File: config.mk
export PLATFORM = asap7
export DESIGN_NAME = uart_rx_port_flat
export DESIGN_NICKNAME = d
export VERILOG_FILES = /design/src/rtl/uart_pkg.sv /design/src/rtl/uart_rx_port_if.sv /design/src/rtl/uart_rx_fifo.sv /design/src/rtl/uart_rx_port.sv /design/src/flat_wrapper.sv
export SDC_FILE = /design/constraint.sdc
export NUM_CORES = 1
export LEC_CHECK = 0
export BUFFER_PORTS_ARGS = -buffer_cell BUFx3_ASAP7_75t_R
export CAP_MARGIN = 0
export CORE_UTILIZATION = 27
export CORNER = TC
export CTS_BUF_LIST = BUFx8_ASAP7_75t_R BUFx16f_ASAP7_75t_R
export CTS_CLUSTER_DIAMETER = 30
export DETAILED_ROUTE_END_ITERATION = 6
export PLACE_DENSITY = 0.56
export SETUP_SLACK_MARGIN = 5.0
export SYNTH_ARGS = -nofsm -noshare
export SYNTH_HDL_FRONTEND = slang
export SYNTH_HIERARCHICAL = 1
export SYNTH_MINIMUM_KEEP_SIZE = 0
export SYNTH_SLANG_ARGS = --single-unit
File: constraint.sdc
# times in ps, capacitances in fF
create_clock -name clk -period 840 [get_ports clk]
set_clock_uncertainty 5 [all_clocks]
set_input_delay 42 -clock clk [delete_from_list [all_inputs] [get_ports clk]]
set_output_delay 42 -clock clk [all_outputs]
set_load 1 [all_outputs]
File: src/rtl/uart_pkg.sv
// uart_pkg: shared constants and types for the uart_rx_port receiver slice.
//   - Receiver FSM state encoding (legacy-compatible logic constants).
//   - Register word offsets and STATUS/CTRL bit positions.
//   - STATUS payload struct and an even-parity helper.
package uart_pkg;

    localparam int unsigned ADDR_W = 2;
    localparam int unsigned DATA_W = 32;

    // Receiver FSM states
    localparam logic [2:0] ST_IDLE      = 3'd0;
    localparam logic [2:0] ST_START     = 3'd1;
    localparam logic [2:0] ST_DATA      = 3'd2;
    localparam logic [2:0] ST_PARITY    = 3'd3;
    localparam logic [2:0] ST_STOP      = 3'd4;
    localparam logic [2:0] ST_WAIT_HIGH = 3'd5;

    // Register word offsets
    localparam logic [ADDR_W-1:0] REG_DATA   = 2'd0;
    localparam logic [ADDR_W-1:0] REG_STATUS = 2'd1;
    localparam logic [ADDR_W-1:0] REG_CTRL   = 2'd2;

    // STATUS bit indices
    localparam int unsigned STAT_VALID = 0;
    localparam int unsigned STAT_OVR   = 1;
    localparam int unsigned STAT_FERR  = 2;
    localparam int unsigned STAT_FULL  = 3;
    localparam int unsigned STAT_PERR  = 8;

    // CTRL bit indices
    localparam int unsigned CTRL_IE = 0;

    // STATUS register payload, bit 8 down to bit 0
    typedef struct packed {
        logic       perr;
        logic [3:0] count;
        logic       full;
        logic       ferr;
        logic       ovr;
        logic       valid;
    } status_t;

    // Even-parity bit that makes the 9-bit word have an even number of ones
    function automatic logic even_parity(input logic [7:0] d);
        return ^d;
    endfunction

endpackage

File: src/rtl/uart_rx_port_if.sv
// uart_rx_port_if: CPU-side register bus of the UART receiver.
//   addr  word offset (DATA/STATUS/CTRL/reserved)
//   we    write strobe, one cycle
//   re    read strobe, one cycle; qualifies the DATA pop
//   din   write data
//   dout  read data, combinational from addr
//   irq   level interrupt request, registered
interface uart_rx_port_if;
    import uart_pkg::*;

    logic [ADDR_W-1:0] addr;
    logic              we;
    logic              re;
    logic [DATA_W-1:0] din;
    logic [DATA_W-1:0] dout;
    logic              irq;

    modport master (
        output addr, we, re, din,
        input  dout, irq
    );

    modport slave (
        input  addr, we, re, din,
        output dout, irq
    );

endinterface

File: src/rtl/uart_rx_fifo.sv
// uart_rx_fifo: synchronous byte FIFO for received characters.
//   clk, reset   clock and synchronous active-high reset
//   push, wdata  write request and byte (ignored when full unless popping)
//   pop, rdata   read request (ignored when empty) and head byte
//   full, empty  occupancy flags derived from the registered count
//   count        number of stored bytes
// Simultaneous push and pop are legal in every state; a pop frees the slot
// that the push in the same cycle then uses.
module uart_rx_fifo #(
    parameter  int unsigned DEPTH = 4,
    localparam int unsigned AW    = (DEPTH > 1) ? $clog2(DEPTH) : 1,
    localparam int unsigned CW    = AW + 1
) (
    input  logic          clk,
    input  logic          reset,
    input  logic          push,
    input  logic          pop,
    input  logic [7:0]    wdata,
    output logic [7:0]    rdata,
    output logic          full,
    output logic          empty,
    output logic [CW-1:0] count
);

    logic [7:0]    r_mem [DEPTH];
    logic [AW-1:0] r_wr_ptr;
    logic [AW-1:0] r_rd_ptr;
    logic [CW-1:0] r_count;
    logic          w_do_push;
    logic          w_do_pop;

    assign empty = (r_count == '0);
    assign full  = (r_count == CW'(DEPTH));
    assign count = r_count;
    assign rdata = r_mem[r_rd_ptr];

    // Pop is resolved first so a push into a full FIFO can reuse the freed slot
    assign w_do_pop  = pop & ~empty;
    assign w_do_push = push & (~full | w_do_pop);

    // Pointers and occupancy
    always_ff @(posedge clk) begin
        if (reset) begin
            r_wr_ptr <= '0;
            r_rd_ptr <= '0;
            r_count  <= '0;
        end else begin
            if (w_do_push) begin
                r_wr_ptr <= r_wr_ptr + AW'(1);
            end
            if (w_do_pop) begin
                r_rd_ptr <= r_rd_ptr + AW'(1);
            end
            case ({w_do_push, w_do_pop})
                2'b10:   r_count <= r_count + CW'(1);
                2'b01:   r_count <= r_count - CW'(1);
                default: r_count <= r_count;
            endcase
        end
    end

    // Storage needs no reset: contents are only visible through valid pointers
    always_ff @(posedge clk) begin
        if (w_do_push) begin
            r_mem[r_wr_ptr] <= wdata;
        end
    end

endmodule

File: src/rtl/uart_rx_port.sv
// uart_rx_port: memory-mapped UART receiver (8N1, or 8E1 when the
// UART_RX_PARITY_EN macro is defined).
//   clk       system clock
//   reset     synchronous active-high reset
//   uart_rxd  asynchronous serial input, idles high
//   bus       register slave: DATA(0) pops the FIFO head on re, STATUS(1)
//             reports valid/ovr/ferr/full/count (+perr) with W1C clears,
//             CTRL(2) holds the interrupt enable, offset 3 is reserved
// irq is a registered level request: ie & (data pending | any error flag).
module uart_rx_port
    import uart_pkg::*;
#(
    parameter int unsigned CLKS_PER_BIT = 2604,
    parameter int unsigned FIFO_DEPTH   = 4
) (
    input  logic          clk,
    input  logic          reset,
    input  logic          uart_rxd,
    uart_rx_port_if.slave bus
);

    localparam int unsigned TW = (CLKS_PER_BIT > 1) ? $clog2(CLKS_PER_BIT) : 1;
    localparam int unsigned CW = ((FIFO_DEPTH > 1) ? $clog2(FIFO_DEPTH) : 1) + 1;
    localparam logic [TW-1:0] BIT_LAST  = TW'(CLKS_PER_BIT - 1);
    localparam logic [TW-1:0] HALF_LAST = TW'(CLKS_PER_BIT / 2 - 1);

    // Receive path state
    logic [1:0]    r_sync;
    logic [2:0]    r_state;
    logic [TW-1:0] r_timer;
    logic [2:0]    r_bit_idx;
    logic [7:0]    r_shift;
    logic          w_rxd_s;

    logic [2:0]    w_state_nxt;
    logic [TW-1:0] w_timer_nxt;
    logic [2:0]    w_bit_nxt;
    logic [7:0]    w_shift_nxt;
    logic          w_push;
    logic          w_ferr_set;

    // Register file state
    logic          r_ovr;
    logic          r_ferr;
    logic          r_ie;
    logic          r_irq;

`ifdef UART_RX_PARITY_EN
    logic          r_perr;
    logic          r_par_bad;
    logic          w_perr_set;
    logic          w_par_bad_nxt;
`endif

    // FIFO and bus decode
    logic [7:0]    w_rdata;
    logic          w_full;
    logic          w_empty;
    logic [CW-1:0] w_count;
    logic          w_pop;
    logic          w_ovr_set;
    logic          w_stat_wr;
    logic          w_err_any;
    status_t       w_status;
    logic [31:0]   w_dout;
    logic          w_unused_din;

    assign w_rxd_s = r_sync[1];

    // Next-state and frame-event logic for the deframer
    always_comb begin
        w_state_nxt = r_state;
        w_timer_nxt = r_timer + TW'(1);
        w_bit_nxt   = r_bit_idx;
        w_shift_nxt = r_shift;
        w_push      = 1'b0;
        w_ferr_set  = 1'b0;
`ifdef UART_RX_PARITY_EN
        w_perr_set    = 1'b0;
        w_par_bad_nxt = r_par_bad;
`endif
        case (r_state)
            ST_IDLE: begin
                w_timer_nxt = '0;
                if (!w_rxd_s) begin
                    w_state_nxt = ST_START;
                end
            end
            ST_START: begin
                // Half-bit check rejects glitches and aligns later samples mid-bit
                if (r_timer == HALF_LAST) begin
                    w_timer_nxt = '0;
                    w_bit_nxt   = '0;
                    w_state_nxt = w_rxd_s ? ST_IDLE : ST_DATA;
                end
            end
            ST_DATA: begin
                if (r_timer == BIT_LAST) begin
                    w_timer_nxt = '0;
                    w_shift_nxt = {w_rxd_s, r_shift[7:1]};
                    w_bit_nxt   = r_bit_idx + 3'd1;
                    if (r_bit_idx == 3'd7) begin
`ifdef UART_RX_PARITY_EN
                        w_state_nxt = ST_PARITY;
`else
                        w_state_nxt = ST_STOP;
`endif
                    end
                end
            end
`ifdef UART_RX_PARITY_EN
            ST_PARITY: begin
                if (r_timer == BIT_LAST) begin
                    w_timer_nxt   = '0;
                    w_par_bad_nxt = (even_parity(r_shift) != w_rxd_s);
                    w_perr_set    = w_par_bad_nxt;
                    w_state_nxt   = ST_STOP;
                end
            end
`endif
            ST_STOP: begin
                if (r_timer == BIT_LAST) begin
                    w_timer_nxt = '0;
                    if (w_rxd_s) begin
`ifdef UART_RX_PARITY_EN
                        w_push = ~r_par_bad;
`else
                        w_push = 1'b1;
`endif
                        w_state_nxt = ST_IDLE;
                    end else begin
                        w_ferr_set  = 1'b1;
                        w_state_nxt = ST_WAIT_HIGH;
                    end
                end
            end
            ST_WAIT_HIGH: begin
                // A held-low line (break) must return high before a new frame
                w_timer_nxt = '0;
                if (w_rxd_s) begin
                    w_state_nxt = ST_IDLE;
                end
            end
            default: begin
                w_timer_nxt = '0;
                w_state_nxt = ST_IDLE;
            end
        endcase
    end

    // Synchroniser and deframer registers
    always_ff @(posedge clk) begin
        if (reset) begin
            r_sync    <= 2'b11;
            r_state   <= ST_IDLE;
            r_timer   <= '0;
            r_bit_idx <= '0;
            r_shift   <= '0;
`ifdef UART_RX_PARITY_EN
            r_par_bad <= 1'b0;
`endif
        end else begin
            r_sync    <= {r_sync[0], uart_rxd};
            r_state   <= w_state_nxt;
            r_timer   <= w_timer_nxt;
            r_bit_idx <= w_bit_nxt;
            r_shift   <= w_shift_nxt;
`ifdef UART_RX_PARITY_EN
            r_par_bad <= w_par_bad_nxt;
`endif
        end
    end

    uart_rx_fifo #(
        .DEPTH (FIFO_DEPTH)
    ) u_fifo (
        .clk   (clk),
        .reset (reset),
        .push  (w_push),
        .pop   (w_pop),
        .wdata (r_shift),
        .rdata (w_rdata),
        .full  (w_full),
        .empty (w_empty),
        .count (w_count)
    );

    // Bus-side decode; the pushed byte is r_shift, complete once STOP is reached
    assign w_pop     = bus.re & (bus.addr == REG_DATA) & ~w_empty;
    assign w_ovr_set = w_push & w_full & ~w_pop;
    assign w_stat_wr = bus.we & (bus.addr == REG_STATUS);

`ifdef UART_RX_PARITY_EN
    assign w_err_any = r_ovr | r_ferr | r_perr;
`else
    assign w_err_any = r_ovr | r_ferr;
`endif

    // Error flags, interrupt enable and interrupt request
    always_ff @(posedge clk) begin
        if (reset) begin
            r_ovr  <= 1'b0;
            r_ferr <= 1'b0;
            r_ie   <= 1'b0;
            r_irq  <= 1'b0;
`ifdef UART_RX_PARITY_EN
            r_perr <= 1'b0;
`endif
        end else begin
            // Set wins over a same-cycle W1C so no error is lost
            r_ovr  <= w_ovr_set  | (r_ovr  & ~(w_stat_wr & bus.din[STAT_OVR]));
            r_ferr <= w_ferr_set | (r_ferr & ~(w_stat_wr & bus.din[STAT_FERR]));
`ifdef UART_RX_PARITY_EN
            r_perr <= w_perr_set | (r_perr & ~(w_stat_wr & bus.din[STAT_PERR]));
`endif
            if (bus.we && (bus.addr == REG_CTRL)) begin
                r_ie <= bus.din[CTRL_IE];
            end
            r_irq <= r_ie & (~w_empty | w_err_any);
        end
    end

    // STATUS payload
    always_comb begin
        w_status       = '0;
        w_status.valid = ~w_empty;
        w_status.ovr   = r_ovr;
        w_status.ferr  = r_ferr;
        w_status.full  = w_full;
        w_status.count = 4'(w_count);
`ifdef UART_RX_PARITY_EN
        w_status.perr  = r_perr;
`endif
    end

    // Read mux
    always_comb begin
        w_dout = '0;
        case (bus.addr)
            REG_DATA:   w_dout = w_empty ? 32'd0 : {24'd0, w_rdata};
            REG_STATUS: w_dout = {23'd0, w_status};
            REG_CTRL:   w_dout = {31'd0, r_ie};
            default:    w_dout = '0;
        endcase
    end

    assign bus.dout = w_dout;
    assign bus.irq  = r_irq;

    // Write-data bits with no register behind them
    assign w_unused_din = ^bus.din;

endmodule

File: src/flat_wrapper.sv
// flat-port wrapper written by rule: the top's interface ports become plain ports
module uart_rx_port_flat import uart_pkg::*;
#(
    parameter int unsigned CLKS_PER_BIT = 2604,
    parameter int unsigned FIFO_DEPTH   = 4
)
  (clk, reset, uart_rxd, bus_addr, bus_we, bus_re, bus_din, bus_dout, bus_irq);
  uart_rx_port_if bus_i ();
  input  logic clk;
  input  logic reset;
  input  logic uart_rxd;
  input wire logic [$bits(bus_i.addr)-1:0] bus_addr;
  input wire logic [$bits(bus_i.we)-1:0] bus_we;
  input wire logic [$bits(bus_i.re)-1:0] bus_re;
  input wire logic [$bits(bus_i.din)-1:0] bus_din;
  output wire logic [$bits(bus_i.dout)-1:0] bus_dout;
  output wire logic [$bits(bus_i.irq)-1:0] bus_irq;
  assign bus_i.addr = bus_addr;
  assign bus_i.we = bus_we;
  assign bus_i.re = bus_re;
  assign bus_i.din = bus_din;
  assign bus_dout = bus_i.dout;
  assign bus_irq = bus_i.irq;
  uart_rx_port #(.CLKS_PER_BIT(CLKS_PER_BIT), .FIFO_DEPTH(FIFO_DEPTH)) u_core (.clk(clk), .reset(reset), .uart_rxd(uart_rxd), .bus(bus_i));
endmodule
File: asap7_excerpts/config.mk
# Some lines of asap7/config.mk
# A value set with ?= is a default, which the design's own settings replace.
export DONT_USE_CELLS          = *x1p*_ASAP7* *xp*_ASAP7*
export DONT_USE_CELLS          += SDF* ICG*
export IO_PLACER_H             ?= M4
export IO_PLACER_V             ?= M5
export MIN_ROUTING_LAYER       ?= M2
export MIN_CLK_ROUTING_LAYER   ?= M4
export MAX_ROUTING_LAYER       ?= M7
File: asap7_excerpts/tech.lef
# Some lines of asap7/lef/asap7_tech_1x_201209.lef
LAYER M1
  TYPE ROUTING ;
  DIRECTION VERTICAL ;
  PITCH 0.036 ;
  WIDTH 0.018 ;
END M1
LAYER M2
  TYPE ROUTING ;
  DIRECTION HORIZONTAL ;
  WIDTH 0.018 ;
  PITCH 0.045 0.036 ;
END M2
LAYER M3
  TYPE ROUTING ;
  DIRECTION VERTICAL ;
  PITCH 0.036 ;
  WIDTH 0.018 ;
END M3
LAYER M4
  TYPE ROUTING ;
  DIRECTION HORIZONTAL ;
  PITCH 0.048 ;
  WIDTH 0.024 ;
END M4
LAYER M5
  TYPE ROUTING ;
  DIRECTION VERTICAL ;
  PITCH 0.048 ;
  WIDTH 0.024 ;
END M5
LAYER M6
  TYPE ROUTING ;
  DIRECTION HORIZONTAL ;
  PITCH 0.064 ;
  WIDTH 0.032 ;
END M6
LAYER M7
  TYPE ROUTING ;
  DIRECTION VERTICAL ;
  PITCH 0.064 ;
  WIDTH 0.032 ;
  TYPE ROUTING ;
  DIRECTION VERTICAL ;
END M7
# Some lines of asap7/lef/asap7sc7p5t_28_R_1x_220121a.lef
SITE asap7sc7p5t
  CLASS CORE ;
  SIZE 0.054 BY 0.270 ;
END asap7sc7p5t
File: asap7_excerpts/setRC.tcl
# Some lines of asap7/setRC.tcl
# Resistance in kohm and capacitance in fF, per um of wire. Final timing uses extracted values instead.
set_layer_rc -layer M2 -resistance 4.62311E-02 -capacitance 1.84542E-01
set_layer_rc -layer M3 -resistance 3.63251E-02 -capacitance 1.53955E-01
set_layer_rc -layer M4 -resistance 2.03083E-02 -capacitance 1.89434E-01
set_layer_rc -layer M5 -resistance 1.93005E-02 -capacitance 1.71593E-01
set_layer_rc -layer M6 -resistance 1.18619E-02 -capacitance 1.76146E-01
set_layer_rc -layer M7 -resistance 1.25311E-02 -capacitance 1.47030E-01
set_wire_rc -signal -resistance 3.23151E-02 -capacitance 1.73323E-01
set_wire_rc -clock -resistance 5.13971E-02 -capacitance 1.44549E-01
File: asap7_excerpts/cells.lib
/* Excerpt of the cell library that the flow read, with its values unchanged. It holds, for a
   selection of cell families, the type with the most instances after synthesis of the first run.
   Some cells of the worst setup path after layout of the first run are included. Delay tables are
   given for some arcs of that path. Further tables are examples, with their first few index points
   only. All files have the units and conditions of the first. Other cells, attributes and tables
   are omitted. */
/* asap7/lib/NLDM/asap7sc7p5t_AO_RVT_TT_nldm_211120.lib.gz */
library (asap7sc7p5t_AO_RVT_TT_nldm_211120) {
  delay_model : table_lookup;
  capacitive_load_unit (1,ff);
  leakage_power_unit : "1pW";
  time_unit : "1ps";
  voltage_unit : "1V";
  input_threshold_pct_fall : 50;
  input_threshold_pct_rise : 50;
  nom_temperature : 25;
  nom_voltage : 0.7;
  output_threshold_pct_fall : 50;
  output_threshold_pct_rise : 50;
  slew_lower_threshold_pct_fall : 10;
  slew_lower_threshold_pct_rise : 10;
  slew_upper_threshold_pct_fall : 90;
  slew_upper_threshold_pct_rise : 90;
  operating_conditions (PVT_0P7V_25C) {
    process : 1;
    temperature : 25;
    voltage : 0.7;
  }
  lu_table_template (delay_template_7x7_x1) {
    variable_1 : input_net_transition;
    variable_2 : total_output_net_capacitance;
  }
  cell (AO21x1_ASAP7_75t_R) {
    area : 0.08748;
    leakage_power () {
      value : 121.333;
    }
    pin (Y) {
      direction : output;
      function : "(A1 * A2) + (B)";
      timing () {
        related_pin : "A2";
        timing_sense : positive_unate;
        timing_type : combinational;
        cell_rise (delay_template_7x7_x1) {
          index_1 ("5, 10, 20, 40, 80, 160, 320");
          index_2 ("0.72, 1.44, 2.88, 5.76, 11.52, 23.04, 46.08");
          values ( \
            "16.8038, 20.1051, 26.1078, 37.6107, 60.3662, 105.754, 196.461", \
            "18.3292, 21.6238, 27.6304, 39.1432, 61.905, 107.305, 198.041", \
            "21.2231, 24.5057, 30.5382, 42.0399, 64.8235, 110.225, 200.943", \
            "25.2341, 28.6033, 34.7902, 46.37, 69.168, 114.581, 205.303", \
            "30.7877, 34.2057, 40.339, 51.9906, 75.0325, 120.461, 211.18", \
            "38.0617, 41.5957, 47.7751, 59.34, 82.2048, 127.989, 218.891", \
            "47.2921, 51.3045, 57.6855, 69.2553, 92.0466, 137.555, 229.176" \
          );
        }
      }
    }
    pin (A1) {
      direction : input;
      capacitance : 0.556025;
    }
    pin (A2) {
      direction : input;
      capacitance : 0.57002;
    }
    pin (B) {
      direction : input;
      capacitance : 0.570737;
    }
  }
}
/* asap7/lib/NLDM/asap7sc7p5t_INVBUF_RVT_TT_nldm_220122.lib.gz */
library (asap7sc7p5t_INVBUF_RVT_TT_nldm_211120) {
  cell (BUFx2_ASAP7_75t_R) {
    area : 0.0729;
    leakage_power () {
      value : 136.426;
    }
    pin (Y) {
      direction : output;
      function : "A";
    }
    pin (A) {
      direction : input;
      capacitance : 0.534279;
    }
  }
  cell (INVx1_ASAP7_75t_R) {
    area : 0.04374;
    leakage_power () {
      value : 51.1588;
    }
    pin (Y) {
      direction : output;
      function : "!A";
    }
    pin (A) {
      direction : input;
      capacitance : 0.619928;
    }
  }
}
/* asap7/lib/NLDM/asap7sc7p5t_SEQ_RVT_TT_nldm_220123.lib */
library (asap7sc7p5t_SEQ_RVT_TT_nldm_220123) {
  power_lut_template (passive_power_template_7x1) {
    variable_1 : input_transition_time;
  }
  cell (DFFHQNx1_ASAP7_75t_R) {
    area : 0.2916;
    leakage_power () {
      value : 229.737;
    }
    pin (QN) {
      direction : output;
      function : "IQN";
    }
    pin (CLK) {
      direction : input;
      capacitance : 0.474736;
      internal_power () {
        when : "(!D * !QN)";
        fall_power (passive_power_template_7x1) {
          index_1 ("5, 10");
          values ( \
            "0.573837, 0.570405" \
          );
        }
      }
    }
    pin (D) {
      direction : input;
      capacitance : 0.558822;
    }
    ff (IQN,IQNN) {
      clocked_on : "CLK";
      next_state : "!D";
    }
  }
}
/* asap7/lib/NLDM/asap7sc7p5t_SIMPLE_RVT_TT_nldm_211120.lib.gz */
library (asap7sc7p5t_SIMPLE_RVT_TT_nldm_211120) {
  lu_table_template (delay_template_7x7_x1) {
    variable_1 : input_net_transition;
    variable_2 : total_output_net_capacitance;
  }
  cell (AND3x1_ASAP7_75t_R) {
    area : 0.08748;
    leakage_power () {
      value : 100.76;
    }
    pin (Y) {
      direction : output;
      function : "(A * B * C)";
    }
    pin (A) {
      direction : input;
      capacitance : 0.589755;
    }
    pin (B) {
      direction : input;
      capacitance : 0.553015;
    }
    pin (C) {
      direction : input;
      capacitance : 0.55229;
    }
  }
  cell (AND4x1_ASAP7_75t_R) {
    area : 0.10206;
    pin (Y) {
      direction : output;
      function : "(A * B * C * D)";
      timing () {
        related_pin : "D";
        timing_sense : positive_unate;
        timing_type : combinational;
        cell_rise (delay_template_7x7_x1) {
          index_1 ("5, 10, 20, 40, 80, 160, 320");
          index_2 ("0.72, 1.44, 2.88, 5.76, 11.52, 23.04, 46.08");
          values ( \
            "29.5886, 33.749, 40.7354, 53.0173, 76.1411, 121.677, 212.504", \
            "30.4969, 34.6569, 41.6379, 53.9234, 77.0467, 122.586, 213.414", \
            "32.0554, 36.2086, 43.1849, 55.4628, 78.6047, 124.145, 214.974", \
            "34.6562, 38.8643, 45.865, 58.1706, 81.3226, 126.866, 217.701", \
            "38.5655, 42.8539, 50.0161, 62.5208, 85.8363, 131.424, 222.226", \
            "44.3207, 48.7929, 56.1568, 68.806, 92.2608, 138.17, 229.015", \
            "52.2976, 57.1565, 64.9363, 77.9742, 101.703, 147.589, 238.849" \
          );
        }
      }
    }
    pin (A) {
      direction : input;
      capacitance : 0.59462;
    }
    pin (B) {
      direction : input;
      capacitance : 0.552521;
    }
    pin (C) {
      direction : input;
      capacitance : 0.549304;
    }
    pin (D) {
      direction : input;
      capacitance : 0.567779;
    }
  }
  cell (OR3x1_ASAP7_75t_R) {
    area : 0.08748;
    pin (Y) {
      direction : output;
      function : "(A) + (B) + (C)";
      timing () {
        related_pin : "B";
        timing_sense : positive_unate;
        timing_type : combinational;
        cell_rise (delay_template_7x7_x1) {
          index_1 ("5, 10, 20, 40, 80, 160, 320");
          index_2 ("0.72, 1.44, 2.88, 5.76, 11.52, 23.04, 46.08");
          values ( \
            "13.835, 16.9088, 22.7416, 34.1775, 56.9089, 102.297, 192.989", \
            "15.564, 18.6326, 24.4727, 35.9151, 58.6513, 104.04, 194.734", \
            "18.5964, 21.6863, 27.5411, 39.0138, 61.7936, 107.149, 197.887", \
            "22.7478, 25.8686, 31.7771, 43.2836, 66.0511, 111.463, 202.177", \
            "28.2969, 31.4438, 37.3344, 48.8049, 71.7245, 117.19, 207.858", \
            "35.3496, 38.7073, 44.6286, 56.1119, 78.9543, 124.601, 215.412", \
            "43.5154, 47.1063, 53.3978, 64.7669, 87.5583, 133.073, 224.447" \
          );
        }
      }
    }
    pin (A) {
      direction : input;
      capacitance : 0.591509;
    }
    pin (B) {
      direction : input;
      capacitance : 0.553062;
    }
    pin (C) {
      direction : input;
      capacitance : 0.553348;
    }
  }
}
After elaboration in Yosys (flattened, before gate mapping)
Memory sizes are Yosys's and may differ from the RTL's. A register that Yosys moved wholly into a read port is not among the register bits.
Cells that the tools add are included.
Word-level totals
  register bits after elaboration: 39
  memory bits (writable): 32
  input bits: 39
  output and inout port bits: 33
  logic and storage cells: 97
  memories: 1
Memory list
  u_core.u_fifo.r_mem: words 4, bits a word 8, rd ports 1, clocked after Yosys merged registers in 1, wr ports 1, RTL line uart_rx_fifo.sv:25  | logic [7:0] r_mem [DEPTH];
Operators by class
  add/sub/neg operators: 6
  eq/ne operators: 18
  muxes and demuxes: 28
  bitwise operators: 22
  reductions and logical operators: 10
Operators with widths (count)
  case mux 32 bit (3 select lines): 1
  2-to-1 mux 3 bit: 9
  2-to-1 mux 12 bit: 2
  case mux 12 bit (2 select lines): 1
  case mux 3 bit (5 select lines): 1
  adder 12 x 1 -> 12 bit (second input constant): 1
  AND 1 bit: 12
  == test 12 x 11 -> 1 bit (second input constant): 1
  == test 12 bit (second input constant): 1
  == test 3 bit (second input constant): 4
  case mux 3 bit (2 select lines): 2
  inequality test 2 x 1 -> 1 bit (second input constant): 5
  2-to-1 mux 1 bit: 8
  2-to-1 mux 8 bit: 1
  adder 3 x 1 -> 3 bit (second input constant): 2
  zero test 3 bit: 2
  2-to-1 mux 2 bit: 3
  AND reduction 6 bit: 1
  NOT 1 bit: 5
  bitwise OR 1 bit: 5
  adder 2 x 1 -> 2 bit (second input constant): 2
  == test 2 x 1 -> 1 bit (second input constant): 2
  == test 2 bit (second input constant): 2
  nonzero test 2 bit: 2
  other kinds (9): 9

Depth between registers and ports, before layout
Gate-level depths: netlist of the first run.
  depth after elaboration: 8
  gate-level depth with buffers: 11
  gate-level depth less buffers: 8

By module
The synthesis of the first run kept the hierarchy.
Modules (own cells, without submodules)
  uart_rx_fifo: times used 1, cells an instance 236, area each 29.204 µm², sequential area each 11.956 µm²
  uart_rx_port: times used 1, cells an instance 223, area each 25.748 µm², sequential area each 9.331 µm²

Least setup slack after synthesis of the first run
OpenSTA, ideal clock, no wires.
  path kind: register to register
  from: register u_core.u_fifo.r_count[2], in the netlist u_core/u_fifo/count[2]
  to: memory u_core.u_fifo.r_mem[1][0]
  setup time: 19.8 ps
  data arrival time: 317.8 ps
  required time: 815.2 ps
  path slack: 497.4 ps
  cell stages (with the launch flop): 12
  period minus slack after synthesis: 342.6 ps
  cells stage by stage: DFFHQNx1 BUFx3 AND3x1 BUFx2 NOR2x1 AND3x1 INVx1 AND4x1 BUFx3 OR3x1 BUFx3 AO21x1
Between the ends
  word-level cells in the longest chain between the ends: 8
  elaborated cells between the ends (all ways): 10
  those cells by class: eq/ne: 1; mux: 2; bitwise: 6; reduce/logical: 1
Ends and longest elaborated chain
  from (decl): RTL line uart_rx_fifo.sv:28  | logic [CW-1:0] r_count;
  from (signal assigned): RTL line uart_rx_fifo.sv:55  | 2'b10: r_count <= r_count + CW'(1);
  from (signal assigned): RTL line uart_rx_fifo.sv:56  | 2'b01: r_count <= r_count - CW'(1);
  from (signal assigned): RTL line uart_rx_fifo.sv:57  | default: r_count <= r_count;
  zero test 3 bit: RTL line uart_rx_fifo.sv:32  | assign empty = (r_count == '0);
  net u_core.w_empty: RTL line uart_rx_port.sv:58  | logic w_empty;
  NOT 1 bit: RTL line uart_rx_port.sv:189  | assign w_pop = bus.re & (bus.addr == REG_DATA) & ~w_empty;
  AND 1 bit: RTL line uart_rx_port.sv:189
  net u_core.w_pop: RTL line uart_rx_port.sv:60  | logic w_pop;
  AND 1 bit: RTL line uart_rx_fifo.sv:38  | assign w_do_pop = pop & ~empty;
  bitwise OR 1 bit: RTL line uart_rx_fifo.sv:39  | assign w_do_push = push & (~full | w_do_pop);
  AND 1 bit: RTL line uart_rx_fifo.sv:39
  2-to-1 mux 1 bit: RTL line uart_rx_fifo.sv:64  | if (w_do_push) begin
  2-to-1 mux 1 bit (not written as such): RTL line uart_rx_fifo.sv:65  | r_mem[r_wr_ptr] <= wdata;
  to (decl): RTL line uart_rx_fifo.sv:25
The timed path passes the listed nets, and every way through them passes these cells.

Final worst setup path of the first run
  from: register u_core.u_fifo.r_count[2], in the netlist u_core/u_fifo/count[2]
  to: memory u_core.u_fifo.r_mem[1][5]
Same word-level chain as after synthesis.

The excerpt's cells in the synthesized netlist of the first run
Cells by type
  DFFHQNx1: count 73, area 21.287 µm²
  INVx1: count 65, area 2.843 µm²
  AO21x1: count 57, area 4.986 µm²
  BUFx2: count 39, area 2.843 µm²
  AND3x1: count 38, area 3.324 µm²
  AND4x1: count 18, area 1.837 µm²
  OR3x1: count 15, area 1.312 µm²
  other types (26): count 154, area 16.519 µm²
  all cells: count 459, area 54.952 µm²

Slew, load and delay along the final worst setup path of the first run
Loads are pin plus wire capacitance. Wire resistance can move a delay away from a plain table lookup.
Start of the path
  path kind: register to register
  launch clock arrival: 52.7 ps
Arcs
  DFFHQNx1: timing arc CLK -> QN, edges rise -> rise, wire delay to the input 0.0 ps, slew at the input 15.9 ps, fanout 8, output load 8.01 fF, arc delay 85.4 ps, arrival at the output 138.2 ps
  AND3x1: timing arc A -> Y, edges rise -> rise, wire delay to the input 0.9 ps, slew at the input 82.7 ps, fanout 4, output load 3.96 fF, arc delay 52.6 ps, arrival at the output 191.6 ps
  NOR2x1: timing arc B -> Y, edges rise -> fall, wire delay to the input 0.3 ps, slew at the input 42.7 ps, fanout 4, output load 2.37 fF, arc delay 24.3 ps, arrival at the output 216.2 ps
  AND3x1: timing arc C -> Y, edges fall -> fall, wire delay to the input 0.1 ps, slew at the input 26.6 ps, fanout 7, output load 5.62 fF, arc delay 38.6 ps, arrival at the output 255.0 ps
  INVx1: timing arc A -> Y, edges fall -> rise, wire delay to the input 0.8 ps, slew at the input 43.2 ps, fanout 5, output load 3.79 fF, arc delay 32.8 ps, arrival at the output 288.6 ps
  AND4x1: timing arc D -> Y, edges rise -> rise, wire delay to the input 0.3 ps, slew at the input 42.6 ps, fanout 10, output load 7.43 fF, arc delay 64.1 ps, arrival at the output 352.9 ps
  OR3x1: timing arc B -> Y, edges rise -> rise, wire delay to the input 1.5 ps, slew at the input 76.2 ps, fanout 9, output load 7.13 fF, arc delay 52.9 ps, arrival at the output 407.3 ps
  AO21x1: timing arc A2 -> Y, edges rise -> rise, wire delay to the input 1.8 ps, slew at the input 69.4 ps, fanout 1, output load 0.78 fF, arc delay 29.6 ps, arrival at the output 438.6 ps
End of the path
  data arrival time: 438.7 ps
  required time: 874.9 ps
  path slack: 436.2 ps

==> impl_metrics.tcl, run 1 <==
set metrics [dict create \
    critPathArrivalTime_ps 439 \
    vias_per_cell 6.68 \
    grt_overflow_total 0 \
    yosys.area_share.adder_pct 0 \
    max_freq_mhz 2480 \
    clk_path_buf_depth 2 \
    die_y_um 16.3 \
    drive_above_1_share_pct 21.5 \
    critPathKind "reg -> reg" \
    hold_buffers 0 \
    synth_area_leaders "DFFHQNx1 (39%), AO21x1 (9.1%), AND3x1 (6.0%), BUFx2 (5.2%), INVx1 (5.2%)" \
    clk_latency_ps 53 \
    n_antenna_cell 0 \
    cts_tree "built" \
    postSynthAreaPerCell_um2 0.120 \
    start_util_pct 27.6 \
    synth-seq-cells 73 \
    gr-usage-all-layers_pct 4.94 \
    synth.most_common_cell "DFFHQNx1" \
    first_pass_iters 4 \
    synthCells 459 \
    grt_pass1_wl_um 1690 \
    ys.flop_type "DFFHQNx1" \
    via_count 3832 \
    endpoint_kind "register" \
    rsz0062_at_grt "no" \
    relSlewSlack_pct 56.1 \
    synth-simple-area-share_pct 23.7 \
    cts_setup_buffers 0 \
    post-route-util_pct 29.7 \
    root_buffer "BUFx8" \
    grt_pass1_vias 3529 \
    ys_top_cells_by_count "DFFHQNx1 (73), INVx1 (65), AO21x1 (57)" \
    cap_violations 0 \
    clk_pin_slew_ps 16 \
    tns_ps 0 \
    die_w_um 16.3 \
    clkSinkCount 73 \
    cts_buffers 9 \
    detail_route.wl_per_cell_um 1.86 \
    synth_comb_area_leader "simple AND/OR/NAND/NOR gates" \
    peakVddDrop_mv 1.20 \
    cellPowerDensity_mw_per_mm2 3700 \
    numPortBuffers 18 \
    post_synth_xor_area_fraction_pct 1.78 \
    power_mw 0.219 \
    synth_top_cell_by_area "DFFHQNx1" \
    synth_top_cell_area_share_pct 38.7 \
    hold_violations 0 \
    coreArea_um2 199 \
    fin_crit_ps 404 \
    period_share_pct 48.1 \
    required_ps 875 \
    p_leak_nw 58.0 \
    routed_wl_um 1070 \
    h-tree-depth 3 \
    first_iter_violations 101 \
    synth_compound_area_share_pct 22.9 \
    area_delta_synth_final_pct 7.88 \
    top_level_ports 72 \
    grt_max_degree 33 \
    fill_cells 939 \
    setup.worst_path.start_class "register" \
    synthArstFlopShare_pct 0 \
    yosys_warnings 34 \
    fin_nets 504 \
    dp_hpwl_um 788 \
    status "completed" \
    routabilityCongestion 0.553 \
    ant_nets 0 \
    path_max_fanout 10 \
    die_area_um2 265 \
    finalSetupViolations 0 \
    ys_seq_area_share_pct 38.7 \
    route.detailed.drc 0 \
    synth.distinct_cells 33 \
    rows 52 \
    worst_slew_pin_slew_ps 140 \
    slew_viol_final 0 \
    cts_resized 0 \
    hold_class "in -> reg" \
    syn-cell-area_um2 55.0 \
]
-- through the flow --
stage	cell area (um2)	cells	hold WS [ps]	worst slack, ps
2_1_floorplan	56.0	482	31.7	497
3_3_place_gp	56.8	558	41.3	439
3_5_place_dp	56.8	558	41.8	437
4_1_cts	59.3	574	5.50	440
5_1_grt	59.3	574	4.45	423
6_report	59.3	574	7.50	436
-- logic make-up after synthesis --
kind of cell,Yosys count
AND/OR/NAND/NOR,140
XOR/XNOR,6
AO/OA/AOI/OAI,123
other,1
buffers and inverters,116
flip-flops,73
-- power breakdown --
part	internal [mW]	total [mW]	switching, mW	leakage, nW
clock network	0.0540	0.0926	0.0386	3.42
logic	0.00816	0.0187	0.0105	38.6
registers	0.106	0.108	0.00235	15.9
total	0.168	0.219	0.0514	58.0
-- registers in the layout, summed over array words and instances, names as in the netlist, named ones only --
signal and cells:
u_core/u_fifo/r_mem 32, u_core/r_timer 12, u_core/r_shift 8, u_core/r_bit_idx 3
u_core/r_state 3, u_core/u_fifo/count 3, u_core/r_sync 2, u_core/u_fifo/r_rd_ptr 2
u_core/u_fifo/r_wr_ptr 2, u_core/bus.irq 1, u_core/r_ferr 1, u_core/r_ie 1
u_core/r_ovr 1
-- final timing paths --
kind,depth (start not counted),slack [ps],to,start
hold reg to reg,1,42,u_core/r_sync[1],u_core/r_sync[0]
setup reg to reg,7,436,u_core/u_fifo/r_mem[1][5],u_core/u_fifo/count[2]
hold / removal,2,8,u_core/r_sync[0],uart_rxd
setup / recovery,7,436,u_core/u_fifo/r_mem[1][5],u_core/u_fifo/count[2]
-- area by class of cell --
| cell class | count | area [um2] | area share [%] |
|---|---|---|---|
| clock buffer | 12 | 2.25 | 3.79 |
| clock inverter | 4 | 0.277 | 0.467 |
| inverter | 68 | 3.06 | 5.16 |
| multi-input combinational | 269 | 26.6 | 44.8 |
| sequential | 73 | 21.3 | 35.9 |
| tap | 104 | 3.03 | 5.12 |
| tie | 24 | 1.05 | 1.77 |
| timing repair buffer | 20 | 1.75 | 2.95 |
-- cell usage in the layout (no fill, tap or decap), types with 2 or more instances in the layout --
cell,synthesis,layout
DFFHQNx1,73,73
INVx1,65,66
AO21x1,57,57
AND3x1,38,38
TIELOx1,1,24
BUFx3,5,20
OA211x2,20,20
NAND2x1,19,19
AND4x1,18,18
OR3x1,15,15
OA21x2,15,15
NOR2x1,14,14
AOI21x1,14,14
OR4x1,12,12
BUFx8,0,11
AND2x2,9,9
AO32x1,8,8
OR2x2,7,7
OAI21x1,7,7
INVx3,3,4
XOR2x2,3,3
OR5x1,2,2
OR4x2,2,2
XNOR2x2,2,2
-- worst max-delay path: stages, from the launching register on --
cell and delay, ps:
DFFHQNx1 85, AND3x1 53, NOR2x1 24, AND3x1 39
INVx1 33, AND4x1 64, OR3x1 53, AO21x1 30
-- layer usage --
layer | track usage [%] | up-vias | wire length [um] | part of all wire, %
M2 | 11.2 | 2090 | 451 | 42
M5 | 1.11 | 0 | 30 | 2.8
M1 | - | 1537 | - | -
M4 | 1.85 | 31 | 65 | 6.1
M3 | 9.81 | 174 | 523 | 49
M6 | 0 | 0 | 0 | 0
M7 | 0 | - | 0 | 0
No activity file was read; power rests on OpenSTA's default activity.
==> run 2: changes to the inputs <==
ABC_AREA = 1   (was unset)
clock period = 390 ps   (was 840 ps; I/O delays follow)
==> run 2 against run 1 <==
  * Non-clock buffer count grew 21
  * Count of clock-buffer cells in the layout fell by 3
  * Final area up 12%
  * Synthesized area is 11% higher
  * Critical path type unchanged
  * Critical endpoint is now u_core/u_fifo/r_mem[3][2]
  * Largest cell class unchanged
==> impl_metrics.tcl, run 2 <==
set metrics [dict create \
    grt_pass1_vias 3681 \
    via_count 3747 \
    synthArstFlopShare_pct 0 \
    die_area_um2 290 \
    layout_common_cells "DFFHQNx1 (73), NAND2x1 (60), INVx1 (50), OAI21x1 (47), AO21x1 (46)" \
    hold_depth 4 \
    clk_path_buf_depth 2 \
    setup.worst_path.start_class "register" \
    postSynthAreaPerCell_um2 0.127 \
    numPortBuffers 18 \
    required_ps 432 \
    hold_violations 0 \
    cp_cell_sequence "INVx2 -> NOR2x1 -> NOR2x1 -> NAND2x1 -> NOR2x1 -> INVx1 -> AOI21x1 -> NAND2x2 -> NOR2x2 -> NAND2x1 -> OAI21x1" \
    fin_nets 552 \
    synth.most_common_cell "DFFHQNx1" \
    reg_top3 "u_core/u_fifo/r_mem x32, u_core/r_timer x12, u_core/r_shift x8" \
    synth_top_cell_area_share_pct 35.0 \
    hold_class "in -> reg" \
    h-tree-depth 3 \
    ant_nets 0 \
    reg2regPathDepth 11 \
    routabilityCongestion 0.522 \
    worstReg2RegStart "u_core/u_fifo/count[2]" \
    vias_per_cell 5.97 \
    synth-seq-cells 73 \
    dpl.cell_count 601 \
    n_antenna_cell 0 \
    holdCritStartpoint "bus_din[2]" \
    syn-cell-area_um2 60.9 \
    root_buffer "BUFx8" \
    hold_ws_ps 2.10 \
    synth_area_leaders "DFFHQNx1 (35%), OAI21x1 (9.0%), NAND2x1 (8.6%), AO21x1 (6.6%), AOI21x1 (5.0%)" \
    ys.flop_type "DFFHQNx1" \
    tns_ps 0 \
    critPathTopFamily "simple AND/OR/NAND/NOR gates" \
    coreArea_um2 222 \
    reg2reg_slack_ps 21 \
    area_delta_synth_final_pct 9.46 \
    worst_slew_pin_slew_ps 125 \
    drive_above_1_share_pct 23.4 \
    relSlewSlack_pct 61.0 \
    period_share_pct 94.7 \
    cts_tree "built" \
    grt_max_degree 26 \
    clk_latency_ps 54 \
    cpPeakStageDelay_ps 68 \
    endpoint_kind "register" \
    cp_num_buf_inv 2 \
    cts_buffers 9 \
    post-route-util_pct 30.0 \
    slowest_stage "DFFHQNx1" \
    yosys_warnings 34 \
    p_leak_nw 63.3 \
    route.detailed.drc 0 \
    clk_pin_slew_ps 17 \
    finalSetupViolations 0 \
    synth.distinct_cells 33 \
    detail_route.wl_per_cell_um 1.69 \
    status "completed" \
    die_y_um 17.0 \
    grt_pass1_wl_um 1730 \
    ys_seq_area_share_pct 35.0 \
    die_w_um 17.0 \
    clkSinkCount 73 \
    instances_no_fill 628 \
    slew_viol_final 0 \
    grt_overflow_total 0 \
    ys_top_cells_by_count "DFFHQNx1 (73), NAND2x1 (60), INVx1 (50)" \
    dp_hpwl_um 820 \
    routed_wl_um 1060 \
    cap_violations 0 \
    worst_path_most_repeated_cell "NOR2x1" \
    max_freq_mhz 2710 \
    gr-usage-all-layers_pct 4.66 \
    hold_end "u_core/r_ferr" \
    critPathArrivalTime_ps 411 \
    peakVddDrop_mv 1.77 \
    cellPowerDensity_mw_per_mm2 6670 \
    start_util_pct 27.4 \
    synth_top_cell_by_area "DFFHQNx1" \
    critPathKind "reg -> reg" \
    rsz0062_at_grt "no" \
    largest_reg_flops 32 \
    top_level_ports 72 \
    r2r-end "u_core/u_fifo/r_mem[3][2]" \
    synthCells 480 \
    cts_resized 0 \
    fin_crit_ps 369 \
    first_iter_violations 30 \
    rows 55 \
    first_pass_iters 2 \
    mostFrequentLayoutCell "DFFHQNx1" \
    largest-register "u_core/u_fifo/r_mem" \
    path_max_fanout 17 \
]
-- run 2: kinds of logic (layout without fill, tap and decap cells) --
logic type	Yosys count	after routing	synth area share, %
AO/OA/AOI/OAI	134	134	23.4
flip-flops	73	73	35.0
buffers and inverters	98	113	11.3
XOR/XNOR	11	11	2.90
other	1	24	0.0718
AND/OR/NAND/NOR	163	163	27.4
-- run 2: worst max-delay path by stage --
stage                      startpoint                   endpoint  cells after the start
2_1_floorplan       u_core/r_state[1]  u_core/u_fifo/r_mem[3][4]                     11
3_3_place_gp   u_core/u_fifo/count[2]  u_core/u_fifo/r_mem[3][5]                     11
3_5_place_dp   u_core/u_fifo/count[2]  u_core/u_fifo/r_mem[3][5]                     11
4_1_cts        u_core/u_fifo/count[2]  u_core/u_fifo/r_mem[3][2]                     11
5_1_grt        u_core/u_fifo/count[2]  u_core/u_fifo/r_mem[3][2]                     11
6_report       u_core/u_fifo/count[2]  u_core/u_fifo/r_mem[3][2]                     11
-- run 2: area by class of cell --
class	count	area, um2
multi-input combinational	308	32.7
sequential	73	21.3
tap	110	3.21
fill	1038	155
inverter	56	2.61
timing repair buffer	41	3.67
clock buffer	9	1.57
tie	24	1.05
clock inverter	7	0.554
-- run 2: what timing repair did --
action	CTS	global route
hold buffers	6	0
setup endpoints to repair	0	2
setup buffers	0	5
hold endpoints to repair	4	0
-- run 2: worst register-to-register path: stages, from the launching register on --
cell      delay, ps
DFFHQNx1         68
INVx2            25
NOR2x1           25
NOR2x1           21
NAND2x1          22
NOR2x1           20
INVx1            20
AOI21x1          28
NAND2x2          29
NOR2x2           50
NAND2x1          34
OAI21x1          15
-- run 2: power by group --
part / switching (mW) / leakage [nW] / internal, mW
clock network: 0.0891 / 2.76 / 0.0861
logic: 0.0287 / 44.8 / 0.0151
registers: 0.00160 / 15.7 / 0.224
-- run 2: stage by stage --
| stage | power (mW) | setup WS (ps) | cell area (um2) |
|---|---|---|---|
| floorplan | 0.271 | 41.6 | 61.9 |
| global placement | 0.276 | 29.6 | 63.6 |
| detailed placement | 0.276 | 24.1 | 63.6 |
| CTS | 0.448 | 21.8 | 66.2 |
| global route | 0.457 | 5.25 | 66.7 |
| finish | 0.445 | 20.7 | 66.7 |
-- run 2: routing by layer --
metal	vias to the layer above	routed length, um	GRT usage [%]
M3	122	538	9.75
M4	34	63	1.67
M5	0	32	1.31
M1	1575	-	-
M6	0	0	0
M2	2016	427	9.91
M7	-	0	0
